===== src/rtl/modexp_dispatcher.sv =====
// Dispatches M^E mod N jobs over NUM_ENG modexp engines (LOAD/GO/DONE) and returns tagged results.
// Define MODEXP_TIMEOUT_EN to abort engines that stay BUSY for TIMEOUT_CYCLES.
module modexp_dispatcher #(
   parameter int unsigned BITS           = 32,
   parameter int unsigned NUM_ENG        = 4,
   parameter int unsigned TAG_W          = 4,
   parameter int unsigned TIMEOUT_CYCLES = 65535
) (
   input  logic                    CLK,
   input  logic                    RESET,
   input  logic                    JOB_VALID,
   output logic                    JOB_READY,
   input  logic [BITS-1:0]         JOB_M,
   input  logic [BITS-1:0]         JOB_E,
   input  logic [BITS-1:0]         JOB_N,
   input  logic [TAG_W-1:0]        JOB_TAG,
   output logic [BITS-1:0]         ENG_M,
   output logic [BITS-1:0]         ENG_E,
   output logic [BITS-1:0]         ENG_N,
   output logic [NUM_ENG-1:0]      ENG_LOAD,
   output logic [NUM_ENG-1:0]      ENG_GO,
   input  logic [NUM_ENG-1:0]      ENG_DONE,
   input  logic [NUM_ENG*BITS-1:0] ENG_RESULT,
   output logic                    RES_VALID,
   input  logic                    RES_READY,
   output logic [BITS-1:0]         RES_DATA,
   output logic [TAG_W-1:0]        RES_TAG,
   output logic                    RES_ERR,
   output logic [NUM_ENG-1:0]      ENG_BUSY,
   output logic [15:0]             JOBS_DONE
);

   localparam int unsigned PTR_W = $clog2(NUM_ENG);

   typedef enum logic [1:0] {SlIdle, SlLoad, SlBusy, SlHold} slot_st_e;

   slot_st_e         slot_st_q [NUM_ENG];
   slot_st_e         slot_st_d [NUM_ENG];
   logic [TAG_W-1:0] tag_q [NUM_ENG];
   logic [TAG_W-1:0] tag_d [NUM_ENG];
   logic [BITS-1:0]  res_q [NUM_ENG];
   logic [BITS-1:0]  res_d [NUM_ENG];

   logic [PTR_W-1:0] disp_ptr_q, disp_ptr_d;
   logic [PTR_W-1:0] out_ptr_q, out_ptr_d;
   logic [PTR_W-1:0] gnt_q, gnt_d;
   logic             res_valid_q, res_valid_d;
   logic [BITS-1:0]  res_data_q, res_data_d;
   logic [TAG_W-1:0] res_tag_q, res_tag_d;
   logic [BITS-1:0]  eng_m_q, eng_m_d;
   logic [BITS-1:0]  eng_e_q, eng_e_d;
   logic [BITS-1:0]  eng_n_q, eng_n_d;
   logic [15:0]      jobs_done_q, jobs_done_d;

`ifdef MODEXP_TIMEOUT_EN
   logic [31:0]      cnt_q [NUM_ENG];
   logic [31:0]      cnt_d [NUM_ENG];
   logic             err_q [NUM_ENG];
   logic             err_d [NUM_ENG];
   logic             res_err_q, res_err_d;
`endif

   logic [NUM_ENG-1:0] elig;
   logic [NUM_ENG-1:0] hold;
   logic [PTR_W:0]     acc_pick;
   logic [PTR_W:0]     out_pick;
   logic               accept;
   logic               hs;

   // Returns {found, index} of the first request strictly after ptr, wrapping.
   function automatic logic [PTR_W:0] rr_pick(input logic [NUM_ENG-1:0] req,
                                              input logic [PTR_W-1:0]   ptr);
      logic [PTR_W:0] pick;
      int unsigned    idx;
      pick = '0;
      for (int unsigned k = 1; k <= NUM_ENG; k++) begin
         idx = 32'(ptr) + k;
         if (idx >= NUM_ENG) idx = idx - NUM_ENG;
         if (!pick[PTR_W] && req[idx[PTR_W-1:0]]) pick = {1'b1, idx[PTR_W-1:0]};
      end
      return pick;
   endfunction

   always_comb begin
      for (int unsigned i = 0; i < NUM_ENG; i++) begin
         elig[i]     = (slot_st_q[i] == SlIdle) && !ENG_DONE[i];
         hold[i]     = (slot_st_q[i] == SlHold);
         ENG_LOAD[i] = (slot_st_q[i] == SlLoad);
         ENG_GO[i]   = (slot_st_q[i] == SlBusy);
         ENG_BUSY[i] = (slot_st_q[i] != SlIdle);
      end
   end

   assign acc_pick  = rr_pick(elig, disp_ptr_q);
   assign out_pick  = rr_pick(hold, out_ptr_q);
   assign JOB_READY = acc_pick[PTR_W];
   assign accept    = JOB_VALID && acc_pick[PTR_W];
   assign hs        = res_valid_q && RES_READY;

   always_comb begin
      slot_st_d   = slot_st_q;
      tag_d       = tag_q;
      res_d       = res_q;
      disp_ptr_d  = disp_ptr_q;
      out_ptr_d   = out_ptr_q;
      gnt_d       = gnt_q;
      res_valid_d = res_valid_q;
      res_data_d  = res_data_q;
      res_tag_d   = res_tag_q;
      eng_m_d     = eng_m_q;
      eng_e_d     = eng_e_q;
      eng_n_d     = eng_n_q;
      jobs_done_d = jobs_done_q;
`ifdef MODEXP_TIMEOUT_EN
      cnt_d       = cnt_q;
      err_d       = err_q;
      res_err_d   = res_err_q;
`endif

      if (accept) begin
         disp_ptr_d = acc_pick[PTR_W-1:0];
         eng_m_d    = JOB_M;
         eng_e_d    = JOB_E;
         eng_n_d    = JOB_N;
      end

      for (int unsigned i = 0; i < NUM_ENG; i++) begin
         unique case (slot_st_q[i])
            SlIdle: begin
               if (accept && acc_pick[PTR_W-1:0] == PTR_W'(i)) begin
                  slot_st_d[i] = SlLoad;
                  tag_d[i]     = JOB_TAG;
               end
            end
            SlLoad: begin
               slot_st_d[i] = SlBusy;
`ifdef MODEXP_TIMEOUT_EN
               cnt_d[i]     = '0;
`endif
            end
            SlBusy: begin
               // DONE takes priority over a timeout expiring in the same cycle.
               if (ENG_DONE[i]) begin
                  slot_st_d[i] = SlHold;
                  res_d[i]     = ENG_RESULT[i*BITS +: BITS];
`ifdef MODEXP_TIMEOUT_EN
                  err_d[i]     = 1'b0;
               end else if (cnt_q[i] + 32'd1 >= TIMEOUT_CYCLES) begin
                  slot_st_d[i] = SlHold;
                  res_d[i]     = '1;
                  err_d[i]     = 1'b1;
               end else begin
                  cnt_d[i]     = cnt_q[i] + 32'd1;
`endif
               end
            end
            SlHold: begin
               if (hs && gnt_q == PTR_W'(i)) slot_st_d[i] = SlIdle;
            end
            default: slot_st_d[i] = SlIdle;
         endcase
      end

      // A grant is only taken while the output register is empty, so each result costs 2 cycles.
      if (hs) begin
         res_valid_d = 1'b0;
         out_ptr_d   = gnt_q;
         jobs_done_d = jobs_done_q + 16'd1;
      end else if (!res_valid_q && out_pick[PTR_W]) begin
         res_valid_d = 1'b1;
         gnt_d       = out_pick[PTR_W-1:0];
         res_data_d  = res_q[out_pick[PTR_W-1:0]];
         res_tag_d   = tag_q[out_pick[PTR_W-1:0]];
`ifdef MODEXP_TIMEOUT_EN
         res_err_d   = err_q[out_pick[PTR_W-1:0]];
`endif
      end
   end

   always_ff @(posedge CLK) begin
      if (RESET) begin
         for (int unsigned i = 0; i < NUM_ENG; i++) begin
            slot_st_q[i] <= SlIdle;
            tag_q[i]     <= '0;
            res_q[i]     <= '0;
`ifdef MODEXP_TIMEOUT_EN
            cnt_q[i]     <= '0;
            err_q[i]     <= 1'b0;
`endif
         end
         disp_ptr_q  <= PTR_W'(NUM_ENG - 1);
         out_ptr_q   <= PTR_W'(NUM_ENG - 1);
         gnt_q       <= '0;
         res_valid_q <= 1'b0;
         res_data_q  <= '0;
         res_tag_q   <= '0;
         eng_m_q     <= '0;
         eng_e_q     <= '0;
         eng_n_q     <= '0;
         jobs_done_q <= '0;
`ifdef MODEXP_TIMEOUT_EN
         res_err_q   <= 1'b0;
`endif
      end else begin
         slot_st_q   <= slot_st_d;
         tag_q       <= tag_d;
         res_q       <= res_d;
         disp_ptr_q  <= disp_ptr_d;
         out_ptr_q   <= out_ptr_d;
         gnt_q       <= gnt_d;
         res_valid_q <= res_valid_d;
         res_data_q  <= res_data_d;
         res_tag_q   <= res_tag_d;
         eng_m_q     <= eng_m_d;
         eng_e_q     <= eng_e_d;
         eng_n_q     <= eng_n_d;
         jobs_done_q <= jobs_done_d;
`ifdef MODEXP_TIMEOUT_EN
         cnt_q       <= cnt_d;
         err_q       <= err_d;
         res_err_q   <= res_err_d;
`endif
      end
   end

   assign ENG_M     = eng_m_q;
   assign ENG_E     = eng_e_q;
   assign ENG_N     = eng_n_q;
   assign RES_VALID = res_valid_q;
   assign RES_DATA  = res_data_q;
   assign RES_TAG   = res_tag_q;
   assign JOBS_DONE = jobs_done_q;
`ifdef MODEXP_TIMEOUT_EN
   assign RES_ERR   = res_err_q;
`else
   assign RES_ERR   = 1'b0;
`endif

endmodule


===== config.mk =====
export PLATFORM = ihp-sg13g2
export DESIGN_NAME = modexp_dispatcher
export DESIGN_NICKNAME = d
export VERILOG_FILES = /design/src/rtl/modexp_dispatcher.sv
export SDC_FILE = /design/constraint.sdc
export NUM_CORES = 1
export LEC_CHECK = 0
export BUFFER_PORTS_ARGS = -buffer_cell sg13g2_buf_2
export CAP_MARGIN = 10
export CORE_ASPECT_RATIO = 0.8
export CORE_MARGIN = 20
export CORE_UTILIZATION = 50
export DETAILED_ROUTE_END_ITERATION = 10
export PLACE_DENSITY = 0.77
export SLEW_MARGIN = 20
export SYNTH_ARGS = -nofsm -noshare
export SYNTH_HDL_FRONTEND = slang
export SYNTH_SLANG_ARGS = --single-unit

===== constraint.sdc =====
create_clock -name CLK -period 3 [get_ports CLK]
set_input_delay 0.6 -clock CLK [delete_from_list [all_inputs] [get_ports CLK]]
set_output_delay 0.6 -clock CLK [all_outputs]
set_load 0.005 [all_outputs]

==> results of run 1 <==
==> cells in the final DEF (no fill, tap or decap), drive strengths merged, types with 2 or more instances in the layout <==
cell and n:
nor2b 37, nor4 4, nor2 25, and4 6, nor3 13, or3 2, tiehi 307, xor2 11
nand2 538, nand3 8, mux2 84, and2 14, nand3b 4, nand4 4, xnor2 5, buf 592
a22oi 31, a21oi 241, or2 9, o21ai 23, dfrbpq 307, nand2b 7, inv 6
==> sequential cells by signal, summed over array words and instances (netlist names) <==
register,cells
res_q,128
ENG_E,32
ENG_M,32
ENG_N,32
RES_DATA,32
JOBS_DONE,16
tag_q,16
slot_st_q,8
RES_TAG,4
disp_ptr_q,2
gnt_q,2
out_ptr_q,2
RES_VALID,1
==> layout make-up <==
type                            instances  area, um2
Sequential cell                       307      15040
Fill cell                            2534      17080
Timing Repair Buffer                  542       4714
Tie cell                              308       2235
Multi-Input combinational cell       1069       9694
Inverter                                6      32.66
Clock buffer                           50       2072
==> worst paths after layout <==
path / to / slack, ps / cells after the start / start
worst min-delay path: RES_DATA[27] / 280 / 2 / RES_DATA[27]
worst min register to register: RES_DATA[27] / 280 / 2 / RES_DATA[27]
worst max-delay path: RES_DATA[26] / 790 / 9 / slot_st_q[6]
worst max register to register: RES_DATA[26] / 790 / 9 / slot_st_q[6]
==> per-layer routing <==
metal   vias to the layer above  global-route usage, %  routed length, um
Metal5                        -                      0                 12
Metal4                        2                 0.1329               1915
Metal3                      260                  17.99              27800
Metal2                     5806                  28.15              33540
Metal1                     6453                      -                  -
==> metrics by stage <==
step                      power [W]  hold WS [ps]
after floorplan            0.006263         268.2
after global placement     0.006579         269.5
after detailed placement   0.006598         272.8
after CTS                  0.009973         280.1
after global routing        0.01020         296.1
final                      0.009948         277.2
==> cell families after synthesis <==
| kind of cell | count (synthesis) |
|---|---|
| and+or+nand+nor | 672 |
| DFF | 307 |
| AOI/OAI and AO/OA | 297 |
| buffers and inverters | 127 |
| muxes | 84 |
| xor gates and xnor gates | 16 |
| other | 2 |
==> worst max-delay path: stages, from the launching register on <==
cell,delay [ps]
dfrbpq_1,180
buf_1,150
and2_1,180
nor3_1,70
nor4_1,670
buf_8,250
buf_1,190
mux2_1,220
a22oi_1,100
nand2_1,70
==> report_power, final <==
part	total (W)	switching [W]	internal (W)
clock	0.00338	0.00118	0.00220
combinational	0.000735	0.000421	0.000314
sequential	0.00583	0.0000668	0.00576
==> flow_metrics.env, run 1 <==
export IMPL_synth_top_flop_cell="dfrbpq_1"
export IMPL_grt_pass1_vias=13040
export IMPL_drt_iter0_drc=788
export IMPL_synthTopCellsByArea="dfrbpq_1 (58%), nand2_1 (15%), a21oi_1 (8.4%)"
export IMPL_tap_cells=0
export IMPL_route_detailed_drc=0
export IMPL_final_setup_viol_count=0
export IMPL_worstSetupEndpointType="flip-flop"
export IMPL_peakVddDrop_mv=7.999
export IMPL_insertion_delay_ps=310
export IMPL_io_pins=399
export IMPL_dp_hpwl_mm=51.59
export IMPL_synth_comb_area_leader="simple AND/OR/NAND/NOR gates"
export IMPL_synth_common_cells="nand2_1 (538), dfrbpq_1 (307), a21oi_1 (240)"
export IMPL_min_delay_path_class="reg -> reg"
export IMPL_hold_buffers=0
export IMPL_synth_top_cell_area_share_pct=58.07
export IMPL_period_minus_slack_ps=2205
export IMPL_tightest_slew_ps=818.5
export IMPL_netlist_instances=1505
export IMPL_drt_wl_total_mm=63.27
export IMPL_synth_xor_area_share_pct=0.8967
export IMPL_overflow=0
export IMPL_die_area_um2=71720
export IMPL_rsz0062_at_grt="no"
export IMPL_dr_pass1_iters=4
export IMPL_fin_util_pct=66.42
export IMPL_port_buffers=397
export IMPL_wl_per_cell_um=27.73
export IMPL_grt_pass1_wl_mm=93.89
export IMPL_max_slew_margin_pct=67.36
export IMPL_cts_buffers=48
export IMPL_start_util_pct=50.91
export IMPL_clk_path_buf_depth=3
export IMPL_cts_root_buf="buf_8"
export IMPL_path_class="reg -> reg"
export IMPL_htree_num_levels=3
export IMPL_drtAntennaViolNets=0
export IMPL_hold_violations=0
export IMPL_synth_most_common_cell="nand2_1"
export IMPL_syn_avg_cell_area_um2=17.21
export IMPL_drive_above_1_share_pct=20.16
export IMPL_vias=12520
export IMPL_yosysSeqAreaShare_pct=58.07
export IMPL_post_cts_setup_buffers=0
export IMPL_area_growth_pct=30.45
export IMPL_synthSimpleGateAreaFrac_pct=19.97
export IMPL_post_place_ws_ps=749.9
export IMPL_syn_area_um2=25900
export IMPL_cp_start_kind="flip-flop"
export IMPL_final_area_um2=33790
export IMPL_drv_fanout=0
export IMPL_worstPathArrival_ps=2390
export IMPL_grt_max_degree=9
export IMPL_synth_compound_area_share_pct=10.67
export IMPL_core_area_um2=50870
export IMPL_power_density_nw_per_um2=294.4
export IMPL_max_freq_mhz=453.4
export IMPL_synthMuxAreaShare_pct=5.885
export IMPL_leakage_nw=1260
export IMPL_setup_ws_ps=794.5
export IMPL_place_area_um2=31720
export IMPL_fin_setup_tns_ps=0
export IMPL_antenna_found_initial=0
export IMPL_cts_resized_gates=0
export IMPL_crit_fanout=8
export IMPL_drv_cap=0
export IMPL_die_y_um=243.6
export IMPL_dp_cells=2232
export IMPL_synth_seq_cells=307
export IMPL_synth_largest_area_cell="dfrbpq_1"
export IMPL_worst_clock_skew_ps=8.154
export IMPL_worstPathRequired_ps=3190
export IMPL_cts_tree="done"
export IMPL_period_share_pct=73.52
export IMPL_die_w_um=294.5
export IMPL_via_per_inst=5.487
export IMPL_track_usage_pct=11.30
export IMPL_ys_types=33
export IMPL_nets=2518
export IMPL_status="complete, no violations"
export IMPL_core_rowCount=53
export IMPL_maxSlewViolCount=0
export IMPL_clock_sinks=307
export IMPL_routabilityCongestion=0.6015
export IMPL_cts_clk_slew_worst_paths_ps=30
export IMPL_yosysWarnings=1
export IMPL_post_layout_nonfiller_instances=2282
export IMPL_diodes=0
(Power assumes the default switching activity.)
==> run 2: changes to the inputs <==
--- a/config.mk
+++ b/config.mk
@@ -5,6 +5,7 @@
 export SDC_FILE = /design/constraint.sdc
 export NUM_CORES = 1
 export LEC_CHECK = 0
+export ABC_AREA = 1
 export BUFFER_PORTS_ARGS = -buffer_cell sg13g2_buf_2
 export CAP_MARGIN = 10
 export CORE_ASPECT_RATIO = 0.8
==> constraint.sdc (replaced) <==
create_clock -name CLK -period 2.25 [get_ports CLK]
set_input_delay 0.45 -clock CLK [delete_from_list [all_inputs] [get_ports CLK]]
set_output_delay 0.45 -clock CLK [all_outputs]
set_load 0.005 [all_outputs]
==> run 2 against run 1 <==
- power up 83%
- non-clock buffer count is 52 higher
- clock skew up 3.2 ps
- clock power rose by 34%
- utilization up 0.45 points
- die area grew 4.4%
- maximum frequency up 9.2%
- hold slack improved by 7.6 ps
- critical endpoint is now RES_DATA[13]
- largest cell class unchanged
- highest routed layer is now Metal4
==> flow_metrics.env, run 2 <==
export IMPL_cp_start_kind="flip-flop"
export IMPL_drt_iter0_drc=769
export IMPL_worstPathRequired_ps=2440
export IMPL_area_growth_pct=30.56
export IMPL_synth_xor_area_share_pct=0.1065
export IMPL_die_area_um2=74890
export IMPL_post_cts_setup_buffers=0
export IMPL_synth_compound_area_share_pct=16.40
export IMPL_cts_root_buf="buf_8"
export IMPL_synthTopCellsByArea="dfrbpq_1 (55%), o21ai_1 (8.3%), a21oi_1 (8.0%)"
export IMPL_totalPowerFinal_w=0.01823
export IMPL_critPathMaxStageDelay_ps=240
export IMPL_final_setup_viol_count=0
export IMPL_cts_resized_gates=0
export IMPL_dr_pass1_iters=5
export IMPL_regMostFlops="res_q"
export IMPL_grt_pass1_wl_mm=100.0
export IMPL_leakage_nw=1294
export IMPL_htree_num_levels=3
export IMPL_antenna_found_initial=0
export IMPL_worst_clock_skew_ps=11.36
export IMPL_syn_avg_cell_area_um2=14.65
export IMPL_diodes=0
export IMPL_core_rowCount=54
export IMPL_synth_comb_area_leader="simple AND/OR/NAND/NOR gates"
export IMPL_largest_reg_flops=128
export IMPL_worstSetupEndpointType="flip-flop"
export IMPL_dp_hpwl_mm=55.83
export IMPL_track_usage_pct=11.47
export IMPL_period_share_pct=89.74
export IMPL_cts_clk_slew_worst_paths_ps=30
export IMPL_syn_area_um2=27250
export IMPL_max_slew_margin_pct=87.26
export IMPL_die_w_um=301
export IMPL_grt_max_degree=9
export IMPL_hold_violations=0
export IMPL_drt_wl_total_mm=66.98
export IMPL_cp_top_family="simple AND/OR/NAND/NOR gates"
export IMPL_synth_common_cells="dfrbpq_1 (307), inv_1 (303), nand2_1 (282)"
export IMPL_wl_per_cell_um=24.98
export IMPL_vias=14190
export IMPL_nets=2918
export IMPL_rsz0062_at_grt="no"
export IMPL_crit_chain="buf_1, nor2_1, a21oi_1, nand2_2, nor2_1, nand2_2, nand3_1, buf_2, buf_2, buf_2, buf_1, nand3_1, nand2_1, nand2_1, nand2_1, nor2_1, nor2_1"
export IMPL_yosysSeqAreaShare_pct=55.19
export IMPL_cts_buffers=48
export IMPL_drv_fanout=0
export IMPL_die_y_um=248.8
export IMPL_insertion_delay_ps=310
export IMPL_most_common_layout_cells="buf_2 (415), dfrbpq_1 (307), tiehi (307)"
export IMPL_mostFrequentLayoutCell="buf_2"
export IMPL_fin_setup_tns_ps=0
export IMPL_synth_top_cell_area_share_pct=55.19
export IMPL_maxSlewViolCount=0
export IMPL_io_pins=399
export IMPL_start_util_pct=51.22
export IMPL_path_class="reg -> reg"
export IMPL_peakVddDrop_mv=16.84
export IMPL_port_buffers=397
export IMPL_grt_pass1_vias=14180
export IMPL_crit_fanout=8
export IMPL_clock_sinks=307
export IMPL_synth_most_common_cell="dfrbpq_1"
export IMPL_core_area_um2=53200
export IMPL_tightest_slew_ps=319.5
export IMPL_yosysWarnings=1
export IMPL_synth_top_flop_cell="dfrbpq_1"
export IMPL_overflow=0
export IMPL_drv_cap=0
export IMPL_tap_cells=0
export IMPL_hold_buffers=0
export IMPL_netlist_instances=1860
export IMPL_drive_above_1_share_pct=18.38
export IMPL_via_per_inst=5.290
export IMPL_cts_tree="done"
export IMPL_min_delay_path_class="reg -> reg"
export IMPL_status="complete, no violations"
export IMPL_synth_largest_area_cell="dfrbpq_1"
export IMPL_max_freq_mhz=495.3
export IMPL_wl_metal2_mm=36.75
export IMPL_synthMuxAreaShare_pct=0
export IMPL_synth_seq_cells=307
export IMPL_synthSimpleGateAreaFrac_pct=18.19
export IMPL_wl_metal4_mm=2.095
export IMPL_hold_slack_ps=284.8
export IMPL_dp_cells=2632
export IMPL_worstPathArrival_ps=2210
export IMPL_power_density_nw_per_um2=512.5
export IMPL_path_buf_inv=5
export IMPL_ys_types=28
export IMPL_post_layout_nonfiller_instances=2682
export IMPL_period_minus_slack_ps=2019
export IMPL_drtAntennaViolNets=0
export IMPL_route_detailed_drc=0
export IMPL_metal3_wirelength_mm=28.14
export IMPL_cp_common_cell="nor2_1"
export IMPL_clk_path_buf_depth=3
export IMPL_routabilityCongestion=0.5449
export IMPL_cpMaxStageDelayCell="dfrbpq_1"
-- run 2: area by class of cell --
cell class                 instances  area [um2]
clock buffer                      50        2072
timing repair buffer             594        5104
multi-input combinational       1117        9455
sequential                       307       15040
inverter                         306        1671
tie                              308        2235
fill                            2739       17630
-- run 2: through the flow --
| stage | util, % | worst slack, ps | instance area (um2) |
|---|---|---|---|
| floorplan | - | 631.9 | 29470 |
| global placement | 62.98 | 255.0 | 33500 |
| detailed placement | 62.98 | 241.6 | 33500 |
| CTS | 66.87 | 266.1 | 35580 |
| global route | 66.87 | 47.63 | 35580 |
| finish | 66.87 | 230.8 | 35580 |
-- run 2: logic make-up after synthesis --
group                     Yosys count
DFF                               307
AOI/OAI and AO/OA                 491
and+or+nand+nor                   624
other                               2
buffers and inverters             434
xor gates and xnor gates            2
-- run 2: metal layers --
metal / vias up / share of wire, % / global-route usage (%)
Metal5: - / 0 / 0
Metal4: 0 / 3.1 / 0.1948
Metal3: 306 / 42 / 17.30
Metal2: 6390 / 55 / 29.67
Metal1: 7491 / - / -
-- run 2: worst min-delay path: cells and delay by family (launching register included) --
family	cells	cell delay, ps
buf+inv	1	30
flops	1	170
compound gates	1	50
-- run 2: path summary, 6_finish.rpt --
path	startpoint	slack, ps	end	depth (start not counted)
worst max-delay path	out_ptr_q[0]	230	RES_DATA[13]	17
worst min-delay path	ENG_E[4]	280	ENG_E[4]	2
worst max register to register	out_ptr_q[0]	230	RES_DATA[13]	17
worst min register to register	ENG_E[4]	280	ENG_E[4]	2
-- run 2: power by group --
part           switching [W]  total, W  internal, W
clock                0.00159   0.00452      0.00293
sequential          0.000445   0.00936      0.00892
combinational        0.00277   0.00435      0.00158
total                0.00480    0.0182       0.0134
